`src/rtl/wb_commit_pkg.sv`:
```
// Shared types and constants for the writeback stage and its pipe registers.
package wb_commit_pkg;

   localparam int WB_BITS      = 32;
   localparam int WB_REG_WORDS = 32;
   localparam int WB_CNT_BITS  = 32;

   localparam logic [3:0] BE_BYTE0 = 4'b0001;
   localparam logic [3:0] BE_BYTE1 = 4'b0010;
   localparam logic [3:0] BE_BYTE2 = 4'b0100;
   localparam logic [3:0] BE_BYTE3 = 4'b1000;
   localparam logic [3:0] BE_HALF0 = 4'b0011;
   localparam logic [3:0] BE_HALF1 = 4'b1100;
   localparam logic [3:0] BE_WORD  = 4'b1111;

   typedef enum logic {
      ST_RUN  = 1'b0,
      ST_HALT = 1'b1
   } wb_state_t;

endpackage

```
`src/rtl/wb_load_align.sv`:
```
// Load-lane alignment: selects and zero-extends the addressed byte/half/word.
module wb_load_align
   import wb_commit_pkg::*;
#(
   parameter int BITS = WB_BITS
) (
   input  logic [BITS-1:0] mem_rdata,
   input  logic [3:0]      byte_en,
   output logic [BITS-1:0] aligned
);

   always_comb begin
      aligned = mem_rdata;
      case (byte_en)
         BE_BYTE0: aligned = {{(BITS-8){1'b0}}, mem_rdata[7:0]};
         BE_BYTE1: aligned = {{(BITS-8){1'b0}}, mem_rdata[15:8]};
         BE_BYTE2: aligned = {{(BITS-8){1'b0}}, mem_rdata[23:16]};
         BE_BYTE3: aligned = {{(BITS-8){1'b0}}, mem_rdata[31:24]};
         BE_HALF0: aligned = {{(BITS-16){1'b0}}, mem_rdata[15:0]};
         BE_HALF1: aligned = {{(BITS-16){1'b0}}, mem_rdata[31:16]};
         default:  aligned = mem_rdata;
      endcase
   end

endmodule

```
`src/rtl/wb_commit.sv`:
```
// MEM/WB consumer: register-file write port, LL/SC reservation,
// sticky halt and commit counter.
module wb_commit
   import wb_commit_pkg::*;
#(
   parameter int BITS      = WB_BITS,
   parameter int REG_WORDS = WB_REG_WORDS,
   parameter int ADDR_LEFT = $clog2(REG_WORDS) - 1,
   parameter int CNT_BITS  = WB_CNT_BITS
) (
   input  logic                 clk,
   input  logic                 rst_,
   input  logic                 sel_mem_s5,
   input  logic                 rw_s5,
   input  logic [ADDR_LEFT:0]   waddr_s5,
   input  logic                 mem_rw_s5,
   input  logic                 load_link_s5,
   input  logic                 check_link_s5,
   input  logic                 atomic_s5,
   input  logic [3:0]           byte_en_s5,
   input  logic                 halt_s5,
   input  logic [BITS-1:0]      alu_out_s5,
   input  logic [BITS-1:0]      mem_rdata,
   output logic                 rf_we,
   output logic [ADDR_LEFT:0]   rf_waddr,
   output logic [BITS-1:0]      rf_wdata,
   output logic                 link_valid,
   output logic [BITS-1:0]      link_addr,
   output logic                 sc_success,
   output logic                 halted,
   output logic [CNT_BITS-1:0]  commit_cnt
);

   wb_state_t       state;
   logic [BITS-1:0] aligned;
   logic            is_ll;
   logic            is_sc;
   logic            word_hit;
   logic            store_hit;

   wb_load_align #(
      .BITS (BITS)
   ) u_align (
      .mem_rdata (mem_rdata),
      .byte_en   (byte_en_s5),
      .aligned   (aligned)
   );

   assign halted    = (state == ST_HALT);
   assign is_ll     = atomic_s5 & load_link_s5;
   assign is_sc     = atomic_s5 & check_link_s5;
   assign word_hit  = (link_addr[BITS-1:2] == alu_out_s5[BITS-1:2]);
   assign store_hit = mem_rw_s5 & ~check_link_s5 & link_valid & word_hit;

   assign sc_success = is_sc & link_valid & word_hit;
   assign rf_we      = rw_s5 & (|waddr_s5) & ~halted & ~halt_s5;
   assign rf_waddr   = waddr_s5;

   // SC reports its outcome in place of the memory word
   always_comb begin
      rf_wdata = alu_out_s5;
      priority case (1'b1)
         is_sc:      rf_wdata = {{(BITS-1){1'b0}}, sc_success};
         sel_mem_s5: rf_wdata = aligned;
         default:    rf_wdata = alu_out_s5;
      endcase
   end

   always_ff @(posedge clk or negedge rst_) begin
      if (!rst_) begin
         state <= ST_RUN;
      end else begin
         case (state)
            ST_RUN:  if (halt_s5) state <= ST_HALT;
            ST_HALT: state <= ST_HALT;
            default: state <= ST_RUN;
         endcase
      end
   end

   // LL wins over a simultaneous store flag
   always_ff @(posedge clk or negedge rst_) begin
      if (!rst_) begin
         link_valid <= 1'b0;
         link_addr  <= '0;
      end else if (!halted) begin
         if (is_ll) begin
            link_valid <= 1'b1;
            link_addr  <= {alu_out_s5[BITS-1:2], 2'b00};
         end else if (is_sc || store_hit) begin
            link_valid <= 1'b0;
         end
      end
   end

   always_ff @(posedge clk or negedge rst_) begin
      if (!rst_) begin
         commit_cnt <= '0;
      end else if (rf_we) begin
         commit_cnt <= commit_cnt + 1'b1;
      end
   end

endmodule

```
`config.mk`:
```
export PLATFORM = asap7
export DESIGN_NAME = wb_commit
export DESIGN_NICKNAME = d
export VERILOG_FILES = /design/src/rtl/wb_commit_pkg.sv /design/src/rtl/wb_load_align.sv /design/src/rtl/wb_commit.sv
export SDC_FILE = /design/constraint.sdc
export NUM_CORES = 1
export LEC_CHECK = 0
export BUFFER_PORTS_ARGS = -buffer_cell BUFx2_ASAP7_75t_R
export CORE_ASPECT_RATIO = 0.5
export CORE_UTILIZATION = 51
export CORNER = BC
export CTS_CLUSTER_DIAMETER = 5
export DETAILED_ROUTE_END_ITERATION = 10
export MAX_ROUTING_LAYER = M5
export PLACE_DENSITY = 0.89
export SLEW_MARGIN = 10
export SYNTH_ARGS = -nofsm -noshare
export SYNTH_HDL_FRONTEND = slang
export SYNTH_SLANG_ARGS = --single-unit
```
`constraint.sdc`:
```
# times in ps, capacitances in fF
create_clock -name clk -period 310 [get_ports clk]
set_clock_uncertainty 20 [all_clocks]
set_input_delay 77.5 -clock clk [delete_from_list [all_inputs] [get_ports clk]]
set_output_delay 77.5 -clock clk [all_outputs]
set_load 2 [all_outputs]
```
**Word-level counts from Yosys, hierarchy flattened**

Index checks and enable logic that the tools add are counted.

- Input port bits: 82
- Output and inout bits: 105
- Flip-flop bits (word level): 64
- Logic and storage cells: 37

- Eq/ne operators: 7
- Mux-type cells: 7
- Reductions and logical operators: 5
- Add/sub/neg operators: 1
- Bitwise operators: 13

Operators by type and width:

| cell | count |
|---|---|
| $pmux W32 S6 | 1 |
| $mux W32 | 2 |
| $add A32 B1 Y32 const B | 1 |
| $eq A30 B30 Y1 | 1 |
| $and A1 B1 Y1 | 10 |
| $eq A4 B2 Y1 const B | 2 |
| $eq A4 B4 Y1 const B | 2 |
| $reduce_or A5 Y1 | 1 |
| $eq A4 B1 Y1 const B | 1 |
| $eq A4 B3 Y1 const B | 1 |
| $reduce_and A2 Y1 | 2 |
| $mux W1 | 3 |
| $not A1 Y1 | 3 |
| $pmux W1 S2 | 1 |
| $reduce_bool A2 Y1 | 1 |
| $logic_or A1 B1 Y1 | 1 |

**Longest topological paths before layout**

Gate-level depths: netlist (run 1).

- Word-level depth: 7
- Mapped depth: 8
- Depth with buffers taken out: 6

**Cells and area by module**

Synthesis (run 1) repeated with hierarchy kept, for this count alone.

- Cells, all modules: 520
- Area total of the unflattened synthesis: 68.409 sq um

Modules (own cells, without submodules):

| module | area each (sq um) | instances | seq. area each (sq um) | cells each |
|---|---|---|---|---|
| wb_commit | 60.361 | 1 | 24.261 | 449 |
| wb_load_align | 8.048 | 1 | 0.000 | 71 |

**Worst setup path after synthesis (run 1)**

Ideal clock, no wire load.

- Kind: input-to-output
- Start: input port alu_out_s5[30]
- End: output port rf_wdata[0]
- Setup slack: -5.9 ps
- Data arrival time: 218.4 ps
- Required time: 212.5 ps
- Path buffers: 0
- Cell stages on the path: 6
- Cells stage by stage: XOR2x2 AND4x1 AND5x1 AND4x1 AND4x1 AO21x1

- Word-level cells in the longest chain between the ends: 3

Ends and longest elaborated chain:

| item | line | RTL |
|---|---|---|
| start, declared | wb_commit.sv:22 | `input logic [BITS-1:0] alu_out_s5,` |
| $eq A30 B30 Y1 | wb_commit.sv:52 | `assign word_hit = (link_addr[BITS-1:2] == alu_out_s5[BITS-1:2]);` |
| $and A1 B1 Y1 | wb_commit.sv:55 | `assign sc_success = is_sc & link_valid & word_hit;` |
| via sc_success | wb_commit.sv:29 | `output logic sc_success,` |
| $mux W32 | wb_commit.sv:62 | `priority case (1'b1)` |
| end, declared | wb_commit.sv:26 | `output logic [BITS-1:0] rf_wdata,` |

The timed path passes the listed nets, and every way through them passes these cells.

**Worst setup path after layout (run 1)**

- Start: register link_addr[24]
- End: output port rf_wdata[0]

- Word-level cells in the longest chain between the ends: 3

Ends and longest elaborated chain:

| item | line | RTL |
|---|---|---|
| start, declared | wb_commit.sv:28 | `output logic [BITS-1:0] link_addr,` |
| start signal, assigned | wb_commit.sv:89 | `link_addr <= {alu_out_s5[BITS-1:2], 2'b00};` |
| $eq A30 B30 Y1 | wb_commit.sv:52 |  |
| $and A1 B1 Y1 | wb_commit.sv:55 |  |
| $mux W32 | wb_commit.sv:62 |  |

No other way between the ends.

==> results of run 1 <==
logic make-up after synthesis:
group | after synthesis | share of synthesized area [%]
AOI/OAI and AO/OA | 104 | 19.8
xor gates and xnor gates | 49 | 12.9
buffers and inverters | 95 | 8.08
DFF | 64 | 39.4
other | 2 | 0.142
and+or+nand+nor | 126 | 19.6
power groups by stage:
| stage | clock (mW) | combinational, mW | sequential [mW] |
|---|---|---|---|
| after CTS | 0.246 | 0.158 | 0.180 |
| after detailed placement | 0 | 0.150 | 0.186 |
| after global routing | 0.255 | 0.165 | 0.180 |
| final | 0.246 | 0.159 | 0.180 |
| after floorplan | 0 | 0.0778 | 0.186 |
| after global placement | 0 | 0.149 | 0.186 |
cell type report:
cell class,count,area share (%)
repair buffers,224,21.3
clock buffers,11,1.58
tie cells,66,3.43
multi-input cells,279,38.6
flip-flops and latches,64,28.8
well taps,56,1.94
clock inverters,5,0.555
inverters,72,3.74
flip-flops by register name, summed over array words and instances, names as in the netlist:
| register | count |
|---|---|
| link_valid | 1 |
| commit_cnt | 32 |
| link_addr | 30 |
| halted | 1 |
worst max-delay path: stages, from the launching register on:
cell         delay (ps)
DFFASRHQNx1          48
XOR2x2               28
AND4x1               23
AND5x1               27
AND4x1               24
AND4x1               25
AO21x1               13
BUFx3                13
timing repair:
item,in CTS,in global routing
pin swaps,25,5
setup buffers,1,0
resized for setup,34,1
setup endpoints to repair,17,17
through the flow:
step           setup WS (ps)  std cells  instance area [um^2]
3_3_place_gp           -31.1        760                  81.2
5_1_grt                -43.6        777                  84.1
2_1_floorplan          -4.71        504                  64.4
4_1_cts                -37.0        777                  84.0
6_report               -37.2        777                  84.1
3_5_place_dp           -33.0        760                  81.2
layout by cell type, fill, tap and decap left out, drive strengths merged, types with 3 or more instances in the layout:
master,n
INV,77
OA21,6
DFFASRHQN,64
AO221,8
NAND2,7
AND3,4
TIEHI,64
AND2,58
OR4,13
NOR2,8
OA211,9
AOI22,3
AO21,40
BUF,235
AND4,9
OR2,3
XNOR2,30
XOR2,19
OR5,7
OAI21,3
AO222,8
AO22,24
OR3,12
metal layers:
layer / wire [um] / vias up
M1: - / 1974
M6: 0 / 0
M3: 776 / 522
M4: 220 / 156
M7: 0 / -
M5: 141 / 0
M2: 520 / 2803
how the worst max path moves through the flow:
stage                                          from           to  slack (ps)  depth (start not counted)
after global routing       link_addr[9]$_DFFE_PN0P_  rf_wdata[0]         -44                          7
after detailed placement              alu_out_s5[7]  rf_wdata[0]         -33                          8
final                     link_addr[24]$_DFFE_PN0P_  rf_wdata[0]         -37                          7
after global placement                alu_out_s5[7]  rf_wdata[0]         -31                          8
after floorplan                       alu_out_s5[3]  rf_wdata[0]          -5                          6
after CTS                 link_addr[24]$_DFFE_PN0P_  rf_wdata[0]         -37                          7
==> impl_metrics.yaml, run 1 <==
timing:
  rsz0062_at_grt: "true"
  hold_viol: 0
  tns_ps: -183
  finalMaxSlewViolations: 0
  fin_crit_ps: 347
  whs_ps: 21.3
  fin_ws_ps: -37.2
  period_share_pct: 112
  finalSetupViolCount: 17
  tightest_slew_ps: 104
  fmax_ghz: 2.88
  relSlewSlack_pct: 67.5
synthesis:
  synthFlopType: "DFFASRHQNx1"
  ys_warn_count: 1
  synth_most_common_cell: "INVx1"
  synthTopCellsByCount: "INVx1 (72), DFFASRHQNx1 (64), AND2x2 (58), AO21x1 (40), AO22x1 (24)"
  post_synth_num_cell_types: 36
  synth_area_um2: 61.6
  synthArstFlopShare_pct: 100
  ys_seq_area_share_pct: 39.4
  synth_seq_cells: 64
  netlist.area_leader.share_pct: 39.4
  synth_area_leaders: "DFFASRHQNx1 (39%), AND2x2 (8.2%), XNOR2x2 (6.0%)"
  synth_top_area_cell: "DFFASRHQNx1"
  syn_inst: 440
  avgSynthCellArea_um2: 0.140
job:
  drv_cap: 0
routing:
  wl_per_cell_um: 2.14
  vias: 5455
  drt_iter0_markers: 159
  routed_via_density: 7.02
  drcViolationCount: 0
  drt_wl_total_mm: 1.66
  postRouteAntennaNets: 0
  drt-pass1-iter-count: 4
global_route:
  grt-ovfl-total: 0
  use_m3_pct: 22.6
  track_usage_pct: 15.0
  grtUsagem2_pct: 24.8
  grt.busiest_layer: "M2"
  grt_max_degree: 31
  grtUsagem4_pct: 3.38
  first_global_vias: 5218
  grt_pass1_wl_mm: 2.56
worst_setup_path:
  reg2reg_depth: 5
  cp.arrival_ps: 250
  cp-start-kind: "flop"
  rrSetupSlack_ps: 51
  critical_path_class: "reg -> out"
  critPathMaxFanout: 2
  required_ps: 213
  r2r_end: "commit_cnt[27]$_DFFE_PN0P_"
  r2r_start: "commit_cnt[14]$_DFFE_PN0P_"
  critPathCaptureType: "output pin"
clock_tree:
  cts.reportedPaths.clkPinSlew_ps: 18
  h-tree-depth: 3
  cts-root-buf: "BUFx4"
  ctsHoldBuffers: 0
  clk_path_buf_depth: 2
  cts_buffers: 9
  insertion_delay_ps: 47
  cts.sinks: 64
  cts_tree: "built"
die:
  die_x_um: 17.5
  core_area_um2: 117
  rows: 28
  ioPinCount: 187
  initial_core_util_pct: 52.5
  die_area_um2: 171
  die_y_um: 9.77
placed_design:
  port_buffers: 184
  place_congestion: 0.674
  dp_hpwl_mm: 1.34
pwr:
  pwr-share-comb_pct: 27.2
  power_density_nw_per_um2: 6960
  p_sw_mw: 0.202
  power_leakage_nw: 48.5
  switching_share_pct: 34.5
  ir_drop_mv: 3.40
  p_int_mw: 0.383
  seqPwrFrac_pct: 30.8
  clkPwrFrac_pct: 42.0
  power_mw: 0.585
cells_and_area:
  nets: 798
  nFillCells: 628
  syn_to_final_growth_pct: 36.6
  antenna_cells: 0
  drive_gt1_share_pct: 52.0
  final_util_pct: 71.8
  regArea_um2: 24.3
  multi_input_area_um2: 32.5
min_path:
  hold_class: "in -> async"
status:
  status: "finished, violations left"
  violations: "negative setup slack"
Note: power is estimated with default switching activity, not from simulation.
==> inputs of run 2 (changes only) <==
--- a/config.mk
+++ b/config.mk
@@ -6,8 +6,9 @@
 export NUM_CORES = 1
 export LEC_CHECK = 0
 export BUFFER_PORTS_ARGS = -buffer_cell BUFx2_ASAP7_75t_R
+export CAP_MARGIN = 0
 export CORE_ASPECT_RATIO = 0.5
-export CORE_UTILIZATION = 51
+export CORE_UTILIZATION = 52
 export CORNER = BC
 export CTS_CLUSTER_DIAMETER = 5
 export DETAILED_ROUTE_END_ITERATION = 10
@@ -16,4 +17,6 @@
 export SLEW_MARGIN = 10
 export SYNTH_ARGS = -nofsm -noshare
 export SYNTH_HDL_FRONTEND = slang
+export SYNTH_HIERARCHICAL = 1
+export SYNTH_MINIMUM_KEEP_SIZE = 0
 export SYNTH_SLANG_ARGS = --single-unit
==> run 2 against run 1 <==
Effect of this change:
- the flow still finishes with violations (negative setup slack)
- synthesized cell count increased by 18%
- via count increased by 8.0%
- critical path depth increased by 2
- die area increased by 7.5%
- maximum frequency increased by 3.2%
- worst setup slack improved by 11 ps
- register-to-register slack improved by 13 ps
- combinational power increased by 26%
- design area increased by 7.7%
- sequential share of layout area decreased by 2.1 points
- area after synthesis increased by 11%
- critical path type is now in -> out
- largest power group unchanged
==> impl_metrics.yaml, run 2 <==
status:
  status: "finished, violations left"
  violations: "negative setup slack"
synthesis:
  synth_most_common_cell: "AND2x2"
  ys_seq_area_share_pct: 35.5
  synth_area_leaders: "DFFASRHQNx1 (35%), AND2x2 (14%), AO21x1 (8.3%)"
  ys_warn_count: 33
  avgSynthCellArea_um2: 0.132
  synthFlopType: "DFFASRHQNx1"
  netlist.area_leader.share_pct: 35.5
  synth_area_um2: 68.4
  synth_top_area_cell: "DFFASRHQNx1"
  synth_seq_cells: 64
  synthTopCellsByCount: "AND2x2 (110), INVx1 (73), AO21x1 (65), DFFASRHQNx1 (64), XOR2x2 (30)"
  post_synth_num_cell_types: 38
  synthArstFlopShare_pct: 100
  syn_inst: 520
routing:
  drt_wl_total_mm: 1.81
  drt_iter0_markers: 142
  drcViolationCount: 0
  vias: 5889
  postRouteAntennaNets: 0
  drt-pass1-iter-count: 4
  wl_per_cell_um: 2.13
  routed_via_density: 6.94
worst_setup_path:
  crit_path_max_incr_delay_ps: 32
  required_ps: 213
  path_buf_inv: 2
  crit_top_cell: "AND2x2"
  critPathSlowestCell: "OR3x2"
  cp_cell_sequence: "BUFx12f > OA21x2 > OR3x2 > AND2x2 > AO221x1 > AND2x2 > AO21x1 > AND2x2 > BUFx6f"
  cp-start-kind: "primary input"
  critPathMaxFanout: 8
  cp.arrival_ps: 239
  critical_path_class: "in -> out"
  crit_family: "simple AND/OR/NAND/NOR gates"
  critPathCaptureType: "output pin"
cells_and_area:
  regMostFlops: "commit_cnt"
  final_cell_mix: "BUFx2 (172), AND2x2 (108), INVx1 (70)"
  finalInstanceArea_um2: 90.6
  final_util_pct: 71.7
  syn_to_final_growth_pct: 32.5
  drive_gt1_share_pct: 56.0
  top_regs: "commit_cnt: 32 flops, link_addr: 30 flops"
  regArea_um2: 24.3
  largest_reg_flops: 32
  nFillCells: 592
  final_common_cell: "BUFx2"
  antenna_cells: 0
  multi_input_area_um2: 38.5
  nets: 868
placed_design:
  port_buffers: 184
  dp_hpwl_mm: 1.45
  place_congestion: 0.700
  place_area_um2: 86.5
  dp_slack_ps: -43.5
global_route:
  track_usage_pct: 15.2
  use_m3_pct: 24.4
  grtUsagem4_pct: 3.89
  first_global_vias: 5583
  grt_max_degree: 33
  grt.busiest_layer: "M2"
  grt-ovfl-total: 0
  grt_pass1_wl_mm: 2.71
  grtUsagem2_pct: 24.6
die:
  initial_core_util_pct: 54.1
  die_area_um2: 184
  ioPinCount: 187
  die_x_um: 18.2
  core_area_um2: 126
  die_y_um: 10.1
  rows: 29
pwr:
  ir_drop_mv: 3.08
  power_leakage_nw: 58.0
  power_density_nw_per_um2: 7020
  power_mw: 0.636
timing:
  finalSetupViolCount: 33
  fmax_ghz: 2.97
  relSlewSlack_pct: 63.2
  tightest_slew_ps: 118
  fin_crit_ps: 336
  fin_ws_ps: -26.4
  hold_viol: 0
  rsz0062_at_grt: "true"
  period_share_pct: 109
  finalMaxSlewViolations: 0
clock_tree:
  insertion_delay_ps: 48
  cts-root-buf: "BUFx4"
  cts_tree: "built"
  cts.reportedPaths.clkPinSlew_ps: 18
  cts.sinks: 64
  clk_path_buf_depth: 2
  h-tree-depth: 3
  cts_buffers: 9
job:
  drv_cap: 0
min_path:
  hold_class: "in -> reg"
run 2: where the power goes:
group / switching [mW] / internal, mW
registers: 0 / 0.192
logic: 0.0864 / 0.114
clock network: 0.127 / 0.116
total: 0.214 / 0.422
run 2: worst paths after layout:
| path | from | end | slack [ps] | cells past startpoint |
|---|---|---|---|---|
| worst max register to register | halted$_DFF_PN0_ | commit_cnt[28]$_DFFE_PN0P_ | 64 | 4 |
| worst min-delay path | halt_s5 | halted$_DFF_PN0_ | 19 | 3 |
| worst max-delay path | byte_en_s5[3] | rf_wdata[3] | -26 | 9 |
| worst min register to register | commit_cnt[31]$_DFFE_PN0P_ | commit_cnt[31]$_DFFE_PN0P_ | 19 | 1 |
| min in group asynchronous | rst_ | link_addr[3]$_DFFE_PN0P_ | 29 | 1 |
| max in group asynchronous | rst_ | commit_cnt[25]$_DFFE_PN0P_ | 178 | 2 |
run 2: stage by stage:
step	TNS, ps	hold WS (ps)	instances
after global placement	-1159	19.3	825
after global routing	-800	17.0	849
final	-705	19.0	849
after floorplan	-42.0	18.3	584
after detailed placement	-1192	19.7	825
after CTS	-699	17.9	845
run 2: logic make-up after synthesis:
group           Yosys count  share of synthesized area (%)
simple gates            197                           28.3
buf+inv                 104                           8.48
compound gates           95                           14.0
flops                    64                           35.5
xor+xnor                 58                           13.6
other cells               2                          0.128
run 2: routing by layer:
layer | share of wire, % | wire [um]
M2 | 32 | 583
M3 | 49 | 881
M4 | 13 | 232
M5 | 6.2 | 112
M6 | 0 | 0
M7 | 0 | 0
run 2: final cells by class:
| type | instances | share of cell area (%) |
|---|---|---|
| clock buffer | 11 | 1.46 |
| clock inverter | 5 | 0.499 |
| inverter | 73 | 3.62 |
| multi-input combinational | 351 | 42.5 |
| sequential | 64 | 26.8 |
| tap | 58 | 1.87 |
| tie | 66 | 3.19 |
| timing repair buffer | 221 | 20.0 |
run 2: worst min-delay path, delay by kind of cell:
family / cells / cell delay, ps
buffers and inverters: 2 / 17
AND/OR/NAND/NOR: 1 / 6
run 2: what timing repair did:
action                     4_1_cts  5_1_grt
setup endpoints to repair       33       33
pin swaps                       20       17
resized for setup               32       13
gates cloned                     1        1
setup buffers                    3        3
hold buffers                     0        0
==> inputs of run 3 (changes only) <==
==> constraint.sdc (replaced) <==
# times in ps, capacitances in fF
create_clock -name clk -period 310 [get_ports clk]
set_clock_uncertainty 20 [all_clocks]
set_input_delay 46.5 -clock clk [delete_from_list [all_inputs] [get_ports clk]]
set_output_delay 46.5 -clock clk [all_outputs]
set_load 2 [all_outputs]
==> run 3 against run 2 <==
Effect of this change:
- the run now ends clean
- maximum frequency grew 11%
- register-to-register slack gained 3 ps
- critical path depth shrank 3
- core utilization shrank 3.0 points
- cell count shrank 2.9%
- sequential share of layout area grew 1.2 points
- first-iteration DRC count shrank 9.9%
- count of clock-buffer cells in the layout grew 4
- routed wire length shrank 1.9%
- die area is the same
- power shrank 1.0%
- design area shrank 4.1%
==> impl_metrics.yaml, run 3 (synthesis results as in run 2) <==
worst_setup_path:
  r2r_end: "commit_cnt[31]$_DFFE_PN0P_"
  crit_top_cell: "AND4x1"
  cp_cell_sequence: "XOR2x2 > AND4x1 > AND5x1 > AND4x1 > AND3x1 > BUFx2"
  required_ps: 244
  critPathSlowestCell: "DFFASRHQNx1"
  cp.arrival_ps: 237
  crit_family: "simple AND/OR/NAND/NOR gates"
  cp-endpoint: "sc_success"
  cp-start-kind: "flop"
  r2r_start: "commit_cnt[12]$_DFFE_PN0P_"
  critical_path_class: "reg -> out"
  crit_path_max_incr_delay_ps: 47
  path_depth: 6
  critPathMaxFanout: 3
  reg2reg_depth: 5
  critPathCaptureType: "output pin"
  cp-startpoint: "link_addr[21]$_DFFE_PN0P_"
  rrSetupSlack_ps: 66
  path_buf_inv: 1
clock_tree:
  cts_setup_buffers: 0
  cts_tree: "built"
  h-tree-depth: 3
  cts_buffers: 9
  insertion_delay_ps: 47
  cts.sinks: 64
  clk_path_buf_depth: 2
  cts.reportedPaths.clkPinSlew_ps: 17
  cts-root-buf: "BUFx4"
global_route:
  grt-ovfl-total: 0
  grtUsagem4_pct: 3.79
  first_global_vias: 5511
  use_m3_pct: 22.0
  track_usage_pct: 15.0
  grt_pass1_wl_mm: 2.70
  grt.busiest_layer: "M2"
  grtUsagem2_pct: 25.5
  grt_max_degree: 42
placed_design:
  dp_slack_ps: 17.0
  port_buffers: 184
  dp_hpwl_mm: 1.43
  place_inst: 805
  place_congestion: 0.669
  place_area_um2: 84.8
pwr:
  switching_share_pct: 30.6
  power_density_nw_per_um2: 7250
  ir_drop_mv: 2.59
  p_int_mw: 0.437
  p_sw_mw: 0.193
  power_mw: 0.630
  seqPwrFrac_pct: 30.6
  clkPwrFrac_pct: 41.2
  pwr-share-comb_pct: 28.2
  power_leakage_nw: 54.4
die:
  die_area_um2: 184
  initial_core_util_pct: 54.1
  core_area_um2: 126
  die_x_um: 18.2
  die_y_um: 10.1
  ioPinCount: 187
  rows: 29
status:
  status: "finished, final reports clean"
routing:
  drcViolationCount: 0
  postRouteAntennaNets: 0
  wl_per_cell_um: 2.15
  routed_via_density: 6.97
  vias: 5740
  drt_iter0_markers: 128
  drt_wl_total_mm: 1.77
  drt-pass1-iter-count: 4
timing:
  rsz0062_at_grt: "false"
  fin_crit_ps: 304
  fin_ws_ps: 6.23
  finalSetupViolCount: 0
  fmax_ghz: 3.29
  tns_ps: 0
  period_share_pct: 98.0
  tightest_slew_ps: 101
  relSlewSlack_pct: 68.4
  hold_viol: 0
  finalMaxSlewViolations: 0
cells_and_area:
  largest_reg_flops: 32
  finalInstanceArea_um2: 86.9
  final_cell_mix: "BUFx2 (190), AND2x2 (110), INVx1 (73)"
  nets: 843
  drive_gt1_share_pct: 53.9
  regMostFlops: "commit_cnt"
  antenna_cells: 0
  final_common_cell: "BUFx2"
  syn_to_final_growth_pct: 27.0
  stdcell_count: 824
  top_regs: "commit_cnt: 32 flops, link_addr: 30 flops"
job:
  drv_cap: 0
min_path:
  hold_class: "in -> reg"
-- run 3: changes by cell type in the layout (fill, tap and decap cells not counted), sizes merged --
cell,before,now
OR3,11,10
BUF,232,212
INV,78,74
-- run 3: per-stage QoR --
| stage | hold WS (ps) | utilization [%] |
|---|---|---|
| 5_1_grt | 2.10 | 68.7 |
| 2_1_floorplan | 9.60 | - |
| 3_3_place_gp | 19.3 | 67.0 |
| 4_1_cts | 0.372 | 68.7 |
| 3_5_place_dp | 19.9 | 67.0 |
| 6_report | 4.10 | 68.7 |
-- run 3: cell type report --
class	instances	area, um^2
clock inverter	1	0.0729
sequential	64	24.3
clock buffer	15	1.84
timing repair buffer	197	14.7
tie	66	2.89
tap	58	1.69
inverter	73	3.19
fill	652	39.5
multi-input combinational	350	38.3
-- run 3: worst register-to-register path: stages, from the launching register on --
cell	delay (ps)
DFFASRHQNx1	63
OR5x1	47
NOR3x1	16
AND5x2	35
AND5x2	32
XNOR2x1	16
-- run 3: routing by layer --
| metal | vias up | routed length [um] | share of wire (%) |
|---|---|---|---|
| M1 | 2119 | - | - |
| M2 | 2976 | 578 | 33 |
| M3 | 506 | 788 | 44 |
| M4 | 139 | 263 | 15 |
| M5 | 0 | 143 | 8.1 |
| M6 | 0 | 0 | 0 |
| M7 | - | 0 | 0 |
-- run 3: worst min path at each step --
stage	start	end	slack (ps)	cells past startpoint
after floorplan	rst_	commit_cnt[0]$_DFFE_PN0P_	10	0
after global routing	halt_s5	halted$_DFF_PN0_	2	4
final	halt_s5	halted$_DFF_PN0_	4	4
after detailed placement	commit_cnt[31]$_DFFE_PN0P_	commit_cnt[31]$_DFFE_PN0P_	20	1
after CTS	rst_	commit_cnt[3]$_DFFE_PN0P_	0.4	2
after global placement	commit_cnt[31]$_DFFE_PN0P_	commit_cnt[31]$_DFFE_PN0P_	19	1
-- run 3: power by group through the flow --
stage	sequential, mW	combinational [mW]	clock, mW
5_1_grt	0.193	0.184	0.269
6_report	0.193	0.178	0.259
3_3_place_gp	0.198	0.175	0
2_1_floorplan	0.198	0.114	0
4_1_cts	0.193	0.177	0.261
3_5_place_dp	0.198	0.175	0
-- run 3: what timing repair did --
item,4_1_cts,5_1_grt
hold buffers,2,1
resized for setup,0,0
endpoints found under the hold margin,24,4
